### config.mk
export PLATFORM = ihp-sg13g2
export DESIGN_NAME = dc_ipu_array_divider_iter
export DESIGN_NICKNAME = d
export VERILOG_FILES = /design/src/rtl/dc_ipu_array_divider_iter.sv
export SDC_FILE = /design/constraint.sdc
export NUM_CORES = 1
export LEC_CHECK = 0
export BUFFER_PORTS_ARGS = -buffer_cell sg13g2_buf_2
export CAP_MARGIN = 20
export CORE_MARGIN = 18
export CORE_UTILIZATION = 30
export DETAILED_ROUTE_END_ITERATION = 8
export PLACE_DENSITY_LB_ADDON = 0.08
export SLEW_MARGIN = 20
export SYNTH_ARGS = -nofsm -noshare
export SYNTH_HDL_FRONTEND = slang
export SYNTH_SLANG_ARGS = --single-unit
### constraint.sdc
create_clock -name clk -period 1.9 [get_ports clk]
set_input_delay 0.19 -clock clk [delete_from_list [all_inputs] [get_ports clk]]
set_output_delay 0.19 -clock clk [all_outputs]
set_load 0.05 [all_outputs]
### src/rtl/dc_ipu_array_divider_iter.sv
// rtl/dc_ipu_array_divider_iter.sv - iterative restoring unsigned divider, STAGES_PER_CYCLE bits per clock
module dc_ipu_array_divider_iter #(
    parameter int A_WIDTH          = 16,
    parameter int B_WIDTH          = 8,
    parameter int STAGES_PER_CYCLE = 1,
    parameter int TAG_WIDTH        = 4
) (
    input  logic                 clk,
    input  logic                 rst,
    input  logic                 in_valid,
    output logic                 in_ready,
    input  logic [A_WIDTH-1:0]   in_a,
    input  logic [B_WIDTH-1:0]   in_b,
    input  logic [TAG_WIDTH-1:0] in_tag,
    output logic                 out_valid,
    input  logic                 out_ready,
    output logic [A_WIDTH-1:0]   out_q,
    output logic [B_WIDTH-1:0]   out_r,
    output logic [TAG_WIDTH-1:0] out_tag,
    output logic                 out_dbz
);

    localparam int ITER  = (A_WIDTH + STAGES_PER_CYCLE - 1) / STAGES_PER_CYCLE;
    localparam int CNT_W = (ITER > 1) ? $clog2(ITER) : 1;
    localparam logic [CNT_W-1:0] LAST_CNT = CNT_W'(ITER - 1);

    typedef enum logic [1:0] {IDLE, BUSY, DONE} state_t;

    state_t               state_q;
    logic [CNT_W-1:0]     cnt_q;
    logic [A_WIDTH-1:0]   a_q, a_d;
    logic [B_WIDTH-1:0]   b_q;
    logic [TAG_WIDTH-1:0] tag_q;
    logic [B_WIDTH:0]     rem_q, rem_d;
    logic [A_WIDTH-1:0]   quo_q, quo_d;
    logic                 out_valid_q;
    logic [A_WIDTH-1:0]   out_q_q;
    logic [B_WIDTH-1:0]   out_r_q;
    logic [TAG_WIDTH-1:0] out_tag_q;
    logic                 out_dbz_q;

    logic [B_WIDTH:0]     rem_sh;
    logic [B_WIDTH+1:0]   diff;
    logic                 accept;

    assign in_ready  = (state_q == IDLE) || ((state_q == DONE) && out_ready);
    assign accept    = in_valid && in_ready;
    assign out_valid = out_valid_q;
    assign out_q     = out_q_q;
    assign out_r     = out_r_q;
    assign out_tag   = out_tag_q;
    assign out_dbz   = out_dbz_q;

    // One clock's worth of restoring stages; stages past the last dividend bit are skipped.
    always_comb begin
        a_d    = a_q;
        rem_d  = rem_q;
        quo_d  = quo_q;
        rem_sh = '0;
        diff   = '0;
        for (int s = 0; s < STAGES_PER_CYCLE; s++) begin
            if (int'(cnt_q) * STAGES_PER_CYCLE + s < A_WIDTH) begin
                rem_sh = {rem_d[B_WIDTH-1:0], a_d[A_WIDTH-1]};
                diff   = {1'b0, rem_sh} - {2'b00, b_q};
                a_d    = a_d << 1;
                quo_d  = quo_d << 1;
                if (diff[B_WIDTH+1]) begin
                    rem_d = rem_sh;
                end else begin
                    rem_d    = diff[B_WIDTH:0];
                    quo_d[0] = 1'b1;
                end
            end
        end
    end

    always_ff @(posedge clk or posedge rst) begin
        if (rst) begin
            state_q     <= IDLE;
            cnt_q       <= '0;
            a_q         <= '0;
            b_q         <= '0;
            tag_q       <= '0;
            rem_q       <= '0;
            quo_q       <= '0;
            out_valid_q <= 1'b0;
            out_q_q     <= '0;
            out_r_q     <= '0;
            out_tag_q   <= '0;
            out_dbz_q   <= 1'b0;
        end else begin
            case (state_q)
                IDLE: begin
                    if (accept) begin
                        a_q     <= in_a;
                        b_q     <= in_b;
                        tag_q   <= in_tag;
                        rem_q   <= '0;
                        quo_q   <= '0;
                        cnt_q   <= '0;
                        state_q <= BUSY;
                    end
                end
                BUSY: begin
                    a_q   <= a_d;
                    rem_q <= rem_d;
                    quo_q <= quo_d;
                    cnt_q <= cnt_q + 1'b1;
                    if (cnt_q == LAST_CNT) begin
                        // b == 0 falls out naturally: every stage sets its quotient bit and the
                        // remainder ends up holding the low dividend bits.
                        state_q     <= DONE;
                        out_valid_q <= 1'b1;
                        out_q_q     <= quo_d;
                        out_r_q     <= rem_d[B_WIDTH-1:0];
                        out_tag_q   <= tag_q;
                        out_dbz_q   <= (b_q == '0);
                    end
                end
                DONE: begin
                    if (out_ready) begin
                        out_valid_q <= 1'b0;
                        if (in_valid) begin
                            a_q     <= in_a;
                            b_q     <= in_b;
                            tag_q   <= in_tag;
                            rem_q   <= '0;
                            quo_q   <= '0;
                            cnt_q   <= '0;
                            state_q <= BUSY;
                        end else begin
                            state_q <= IDLE;
                        end
                    end
                end
                default: state_q <= IDLE;
            endcase
        end
    end

endmodule

==> reports/metrics.yaml, run 1 <==
global_route:
  globalRoutemetal3Util_pct: 9.408
  grt-ovfl-total: 0
  top_usage_layer: "Metal2"
  grt_pass1_wl_um: 24580
  grt_pass1_vias: 3778
  grt_usage_pct: 5.475
  grt_max_degree: 17
  grt_use_metal4_pct: 0
  metal2_usage_pct: 12.83
  antenna_found_initial: 0
routing:
  routed_wl_um: 15740
  wire_per_inst_um: 26.67
  first_pass_iters: 4
  num_vias: 3547
  drtIter0Drc: 172
  ant_nets: 0
  via_per_inst: 6.012
  drc: 0
place:
  io_buffers: 62
  place_congestion: 0.4780
  place.detailed.hpwl_um: 12020
power:
  power_per_cell_area_nw_per_um2: 891.8
  p_leak_nw: 1070
  ir_drop_v: 0.01608
yosys:
  yosys_warnings: 1
  ys_top_cells_by_count: "87 x dfrbpq_1, 77 x o21ai_1, 54 x nand2_1, 46 x nand3_1, 26 x and2_1"
  ys_types: 32
  synth_top_flop_cell: "dfrbpq_1"
  synth.top_cell.area_share_pct: 53.56
  synthTopCellsByArea: "dfrbpq_1 54%, o21ai_1 8.8%, nand3_1 5.2%, nand2_1 4.9%, mux2_1 3.4%"
  synth_most_common_cell: "dfrbpq_1"
  yosysTopAreaCell: "dfrbpq_1"
  synth_area_per_cell_um2: 16.68
  synthCells: 477
  synthesis.nets: 509
  ys_ff_latch: 87
  ys_seq_area_share_pct: 53.56
  synth_area_um2: 7958
timing:
  relSlewSlack_pct: 85.55
  maxSlewViolCount: 0
  fin_crit_ns: 1.779
  tightest_slew_ns: 0.3624
  drv_fanout: 1
  skew_ns: 0.008412
  timing_hold_violations_final: 0
  setup_tns_ns: 0
  setup_viol: 0
  whs_ns: 0.05375
  timing.final.crit_share_pct: 93.63
  max_freq_ghz: 0.5621
  grt_setup_unrepaired: "no"
worst_setup_path:
  arrival_ns: 1.94
  crit_path_max_fanout: 8
  crit_path_end_kind: "register"
  critical_path_class: "reg2reg"
  start_kind: "register"
  critical_path.max_stage_delay_ns: 0.28
  worst_ep_required_time_ns: 2.06
  critPathSlowestCell: "or4_1"
  path_cells: "nand2b_2 -> a221oi_1 -> buf_2 -> a21o_2 -> a221oi_1 -> or4_1 -> buf_1 -> buf_1 -> a22oi_1 -> nand3b_1"
status:
  status: "finished, violations left"
  violations: "fanout limit"
clocking:
  cts_buffer_depth: 2
  cts-htree-levels: 4
  clk_latency_ns: 0.30
  holdBufCountCts: 0
  clock-sinks: 87
  cts_made_buffers: 17
  path_clk_slew_ns: 0.03
  cts_setup_buffers: 0
  cts_tree: "done"
  root_buffer: "buf_8"
  cts-resized-gates: 0
floorplan:
  num_io_pins: 63
  core_um2: 25760
  rows: 42
  taps: 0
  die_w_um: 198.9
  start_util_pct: 30.90
  die-area_um2: 39550
  die_h_um: 198.9
run:
  maxCapViolCount: 0
final_layout:
  drive_gt1_share_pct: 15.59
  areaGrowthSynthToFinish_pct: 18.24
  num_antenna_cells: 0
  nets: 615
min_path:
  hold_class: "in2reg"
worst max-delay path, delay by kind of cell, from the launching register on:
kind,cells,cell delay [ns]
AOI/OAI and AO/OA,4,0.49
DFF,1,0.21
buffers and inverters,3,0.42
and+or+nand+nor,3,0.53
power by group:
part	switching (W)	internal [W]
registers	0.000313	0.00350
clock network	0.000599	0.00127
logic	0.00172	0.000984
kinds of logic (layout without fill, tap and decap cells):
family | Yosys count | count (layout) | share of synthesized area (%)
simple gates | 191 | 191 | 21.59
compound gates | 114 | 114 | 13.73
flops | 87 | 87 | 53.56
buf+inv | 64 | 177 | 6.612
mux | 15 | 15 | 3.420
xor+xnor | 6 | 6 | 1.094
stage by stage:
| stage | instances | util, % | setup WS (ns) | cell area [µm²] | power [W] |
|---|---|---|---|---|---|
| 2_1_floorplan | 477 | - | 0.2644 | 7960 | 0.005977 |
| 6_report | 590 | 36.53 | 0.1211 | 9409 | 0.008392 |
| 4_1_cts | 590 | 36.52 | 0.07685 | 9408 | 0.008470 |
| 5_1_grt | 590 | 36.53 | 0.004255 | 9409 | 0.008896 |
| 3_3_place_gp | 564 | 33.42 | 0.1614 | 8609 | 0.006548 |
| 3_5_place_dp | 564 | 33.42 | 0.1009 | 8609 | 0.006557 |
final timing paths:
path	start	to	slack, ns	cells past startpoint
hold / removal	in_b[7]	b_q[7]$_DFFE_PP0P_	0.05	3
hold reg to reg	a_q[10]$_DFFE_PP0P_	a_q[11]$_DFFE_PP0P_	0.28	2
min in group asynchronous	rst	out_q[4]$_DFFE_PP0P_	0.16	2
max in group asynchronous	rst	a_q[8]$_DFFE_PP0P_	1.18	4
setup reg to reg	b_q[1]$_DFFE_PP0P_	rem_q[6]$_DFFE_PP0P_	0.12	10
setup / recovery	b_q[1]$_DFFE_PP0P_	rem_q[6]$_DFFE_PP0P_	0.12	10
metal layers:
layer / wire length, µm / up-vias
Metal5: 0 / -
Metal4: 236 / 0
Metal3: 7398 / 27
Metal2: 8103 / 1589
Metal1: - / 1931
layout make-up:
type	count	area (µm²)
fillers	1672	16350
multi-input cells	326	3170
clock inverters	9	48.99
flip-flops and latches	87	4262
inverters	25	139.7
clock buffers	17	749.3
repair buffers	126	1040
flip-flops by register name, summed over array words and instances, names as in the netlist:
| signal | flops |
|---|---|
| a_q | 16 |
| b_q | 8 |
| cnt_q | 4 |
| out_dbz | 1 |
| out_q | 16 |
| out_r | 8 |
| out_tag | 4 |
| out_valid | 1 |
| quo_q | 15 |
| rem_q | 8 |
| state_q | 2 |
| tag_q | 4 |
placed cells by master (no fill, tap or decap), drive strengths merged:
master | synthesis | routed
dfrbpq | 87 | 87
or4 | 14 | 14
nand2b | 9 | 9
a21o | 6 | 6
xnor2 | 3 | 3
xor2 | 3 | 3
or2 | 4 | 4
nand3b | 1 | 1
nand2 | 54 | 54
nor4 | 4 | 4
a221oi | 5 | 5
nor3 | 5 | 5
inv | 25 | 34
nand3 | 46 | 46
nor2b | 10 | 10
nor2 | 13 | 13
buf | 39 | 143
o21ai | 77 | 77
a22oi | 1 | 1
a21oi | 25 | 25
nand4 | 4 | 4
and2 | 26 | 26
and3 | 1 | 1
mux2 | 15 | 15
(Power assumes the default switching activity.)
==> run 2, diff against run 1 <==
Settings changed: BUFFER_PORTS_ARGS -buffer_cell sg13g2_buf_2 to -buffer_cell sg13g2_buf_4.
==> run 2 against run 1 <==
Compared with the run above: the flow still finishes with violations (fanout limit); critical path type unchanged; power rose by 1.2%; worst setup slack improved by 0.078 ns; maximum frequency is 4.6% higher; highest routed layer is now Metal5; count of clock-buffer cells in the layout unchanged; combinational power grew 3%; critical endpoint unchanged; sequential cell count stayed put.
==> reports/metrics.yaml, run 2 (same netlist as run 1, synthesis figures left out) <==
status:
  status: "finished, violations left"
  violations: "fanout limit"
place:
  io_buffers: 62
  place.detailed.hpwl_um: 11910
  dp_cells: 562
  place_congestion: 0.4763
  place_area_um2: 8927
power:
  p_seq_share_pct: 45.2
  power_frac_comb_pct: 32.7
  ir_drop_v: 0.01078
  intPower_w: 0.005861
  netSwitchingPower_w: 0.002631
  p_leak_nw: 1059
  power_per_cell_area_nw_per_um2: 872.4
  p_clk_share_pct: 22.0
  switching_share_pct: 30.98
timing:
  skew_ns: 0.01672
  grt_setup_unrepaired: "no"
  setup_viol: 0
  timing_hold_violations_final: 0
  setup_tns_ns: 0
  drv_fanout: 1
  max_freq_ghz: 0.5881
  timing.final.crit_share_pct: 89.50
  tightest_slew_ns: 0.3511
  relSlewSlack_pct: 86.00
  maxSlewViolCount: 0
  fin_crit_ns: 1.700
worst_setup_path:
  crit_buf_inv: 2
  r2r_end: "rem_q[6]$_DFFE_PP0P_"
  crit_family: "simple AND/OR/NAND/NOR gates"
  start_kind: "register"
  arrival_ns: 1.87
  crit_path_end_kind: "register"
  critPathSlowestCell: "or4_1"
  rrSetupSlack_ns: 0.20
  r2r-start: "b_q[1]$_DFFE_PP0P_"
  path_cells: "nand2b_2 -> a221oi_1 -> buf_2 -> a21o_2 -> a221oi_1 -> or4_1 -> buf_1 -> or4_1 -> nand3b_1"
  reg2regPathDepth: 9
  critical_path.max_stage_delay_ns: 0.31
  worst_ep_required_time_ns: 2.07
  critical_path_class: "reg2reg"
  crit_path_max_fanout: 8
min_path:
  hold-path-endpoint: "b_q[7]$_DFFE_PP0P_"
  hold_class: "in2reg"
  hold_start: "in_b[7]"
  min_path_cells: 3
routing:
  ant_nets: 0
  drtIter0Drc: 182
  drc: 0
  routed_wl_um: 15570
  num_vias: 3590
  wire_per_inst_um: 26.44
  via_per_inst: 6.095
  first_pass_iters: 4
global_route:
  grt_pass1_vias: 3853
  metal2_usage_pct: 12.76
  grt-ovfl-total: 0
  top_usage_layer: "Metal2"
  antenna_found_initial: 0
  globalRoutemetal3Util_pct: 9.601
  grt_usage_pct: 5.514
  grt_pass1_wl_um: 24660
  grt_max_degree: 17
  grt_use_metal4_pct: 0
clocking:
  cts-resized-gates: 0
  path_clk_slew_ns: 0.03
  root_buffer: "buf_8"
  cts-htree-levels: 4
  cts_made_buffers: 17
  clock-sinks: 87
  clk_latency_ns: 0.31
  cts_buffer_depth: 2
  cts_tree: "done"
final_layout:
  multi_input_area_um2: 3170
  drive_gt1_share_pct: 15.11
  fillCellCount: 1649
  nets: 614
  fin_area_um2: 9734
  finalNonFillerCells: 589
  final_cell_mix: "87 x dfrbpq_1, 77 x o21ai_1, 62 x buf_4"
  mostFrequentLayoutCell: "dfrbpq_1"
  seq_area_um2: 4262
  areaGrowthSynthToFinish_pct: 22.32
  num_antenna_cells: 0
floorplan:
  die-area_um2: 39550
  die_h_um: 198.9
  core_um2: 25760
  start_util_pct: 30.90
  die_w_um: 198.9
  num_io_pins: 63
  rows: 42
  taps: 0
run:
  maxCapViolCount: 0
-- run 2: cell types whose count changed in the layout (fill, tap and decap cells not counted), sizes merged --
cell,change
buf,-1
-- run 2: worst reg2reg max path, stage by stage, from the launching register on --
cell	delay [ns]
dfrbpq_1	0.20
nand2b_2	0.12
a221oi_1	0.15
buf_2	0.13
a21o_2	0.15
a221oi_1	0.08
or4_1	0.31
buf_1	0.17
or4_1	0.23
nand3b_1	0.04
-- run 2: how the worst max path moves through the flow --
stage	from	to	slack, ns	cells past startpoint
floorplan	out_ready	tag_q[0]$_DFFE_PP0P_	0.26	7
global placement	b_q[1]$_DFFE_PP0P_	rem_q[6]$_DFFE_PP0P_	0.19	8
detailed placement	b_q[1]$_DFFE_PP0P_	rem_q[6]$_DFFE_PP0P_	0.15	8
CTS	a_q[15]$_DFFE_PP0P_	rem_q[6]$_DFFE_PP0P_	0.13	8
global route	a_q[15]$_DFFE_PP0P_	rem_q[6]$_DFFE_PP0P_	0.07	9
finish	b_q[1]$_DFFE_PP0P_	rem_q[6]$_DFFE_PP0P_	0.20	9
-- run 2: what timing repair did --
action                     CTS  global route
setup buffers                0             1
setup endpoints to repair    0             5
hold buffers                 0             0
-- run 2: layout make-up --
cell class,instances,share of cell area [%]
inverters,25,1.435
repair buffers,125,14.02
clock inverters,9,0.5033
clock buffers,17,7.698
multi-input cells,326,32.56
flip-flops and latches,87,43.78
-- run 2: metrics by stage --
step                total power, W  utilization (%)  hold WS [ns]  setup WS (ns)
finish                    0.008493            37.79       0.05418         0.1995
floorplan                 0.005977                -        0.2626         0.2644
detailed placement        0.006643            34.66        0.2721         0.1503
global route              0.009002            37.79       0.02220        0.06982
global placement          0.006628            34.66        0.2695         0.1931
CTS                       0.008552            37.76       0.03082         0.1338
-- run 2: power groups by stage --
stage               sequential, W  clock (W)  combinational, W
floorplan                 0.00405          0           0.00193
global placement          0.00386          0           0.00276
detailed placement        0.00387          0           0.00277
CTS                       0.00385    0.00191           0.00278
global route              0.00391    0.00199           0.00310
finish                    0.00384    0.00187           0.00278
-- run 2: layer usage --
layer   part of all wire [%]  wire length [µm]  vias up
Metal1                     -                 -     1932
Metal5                 0.058                 9        -
Metal3                    48              7433       27
Metal4                  0.64               100        4
Metal2                    52              8029     1627
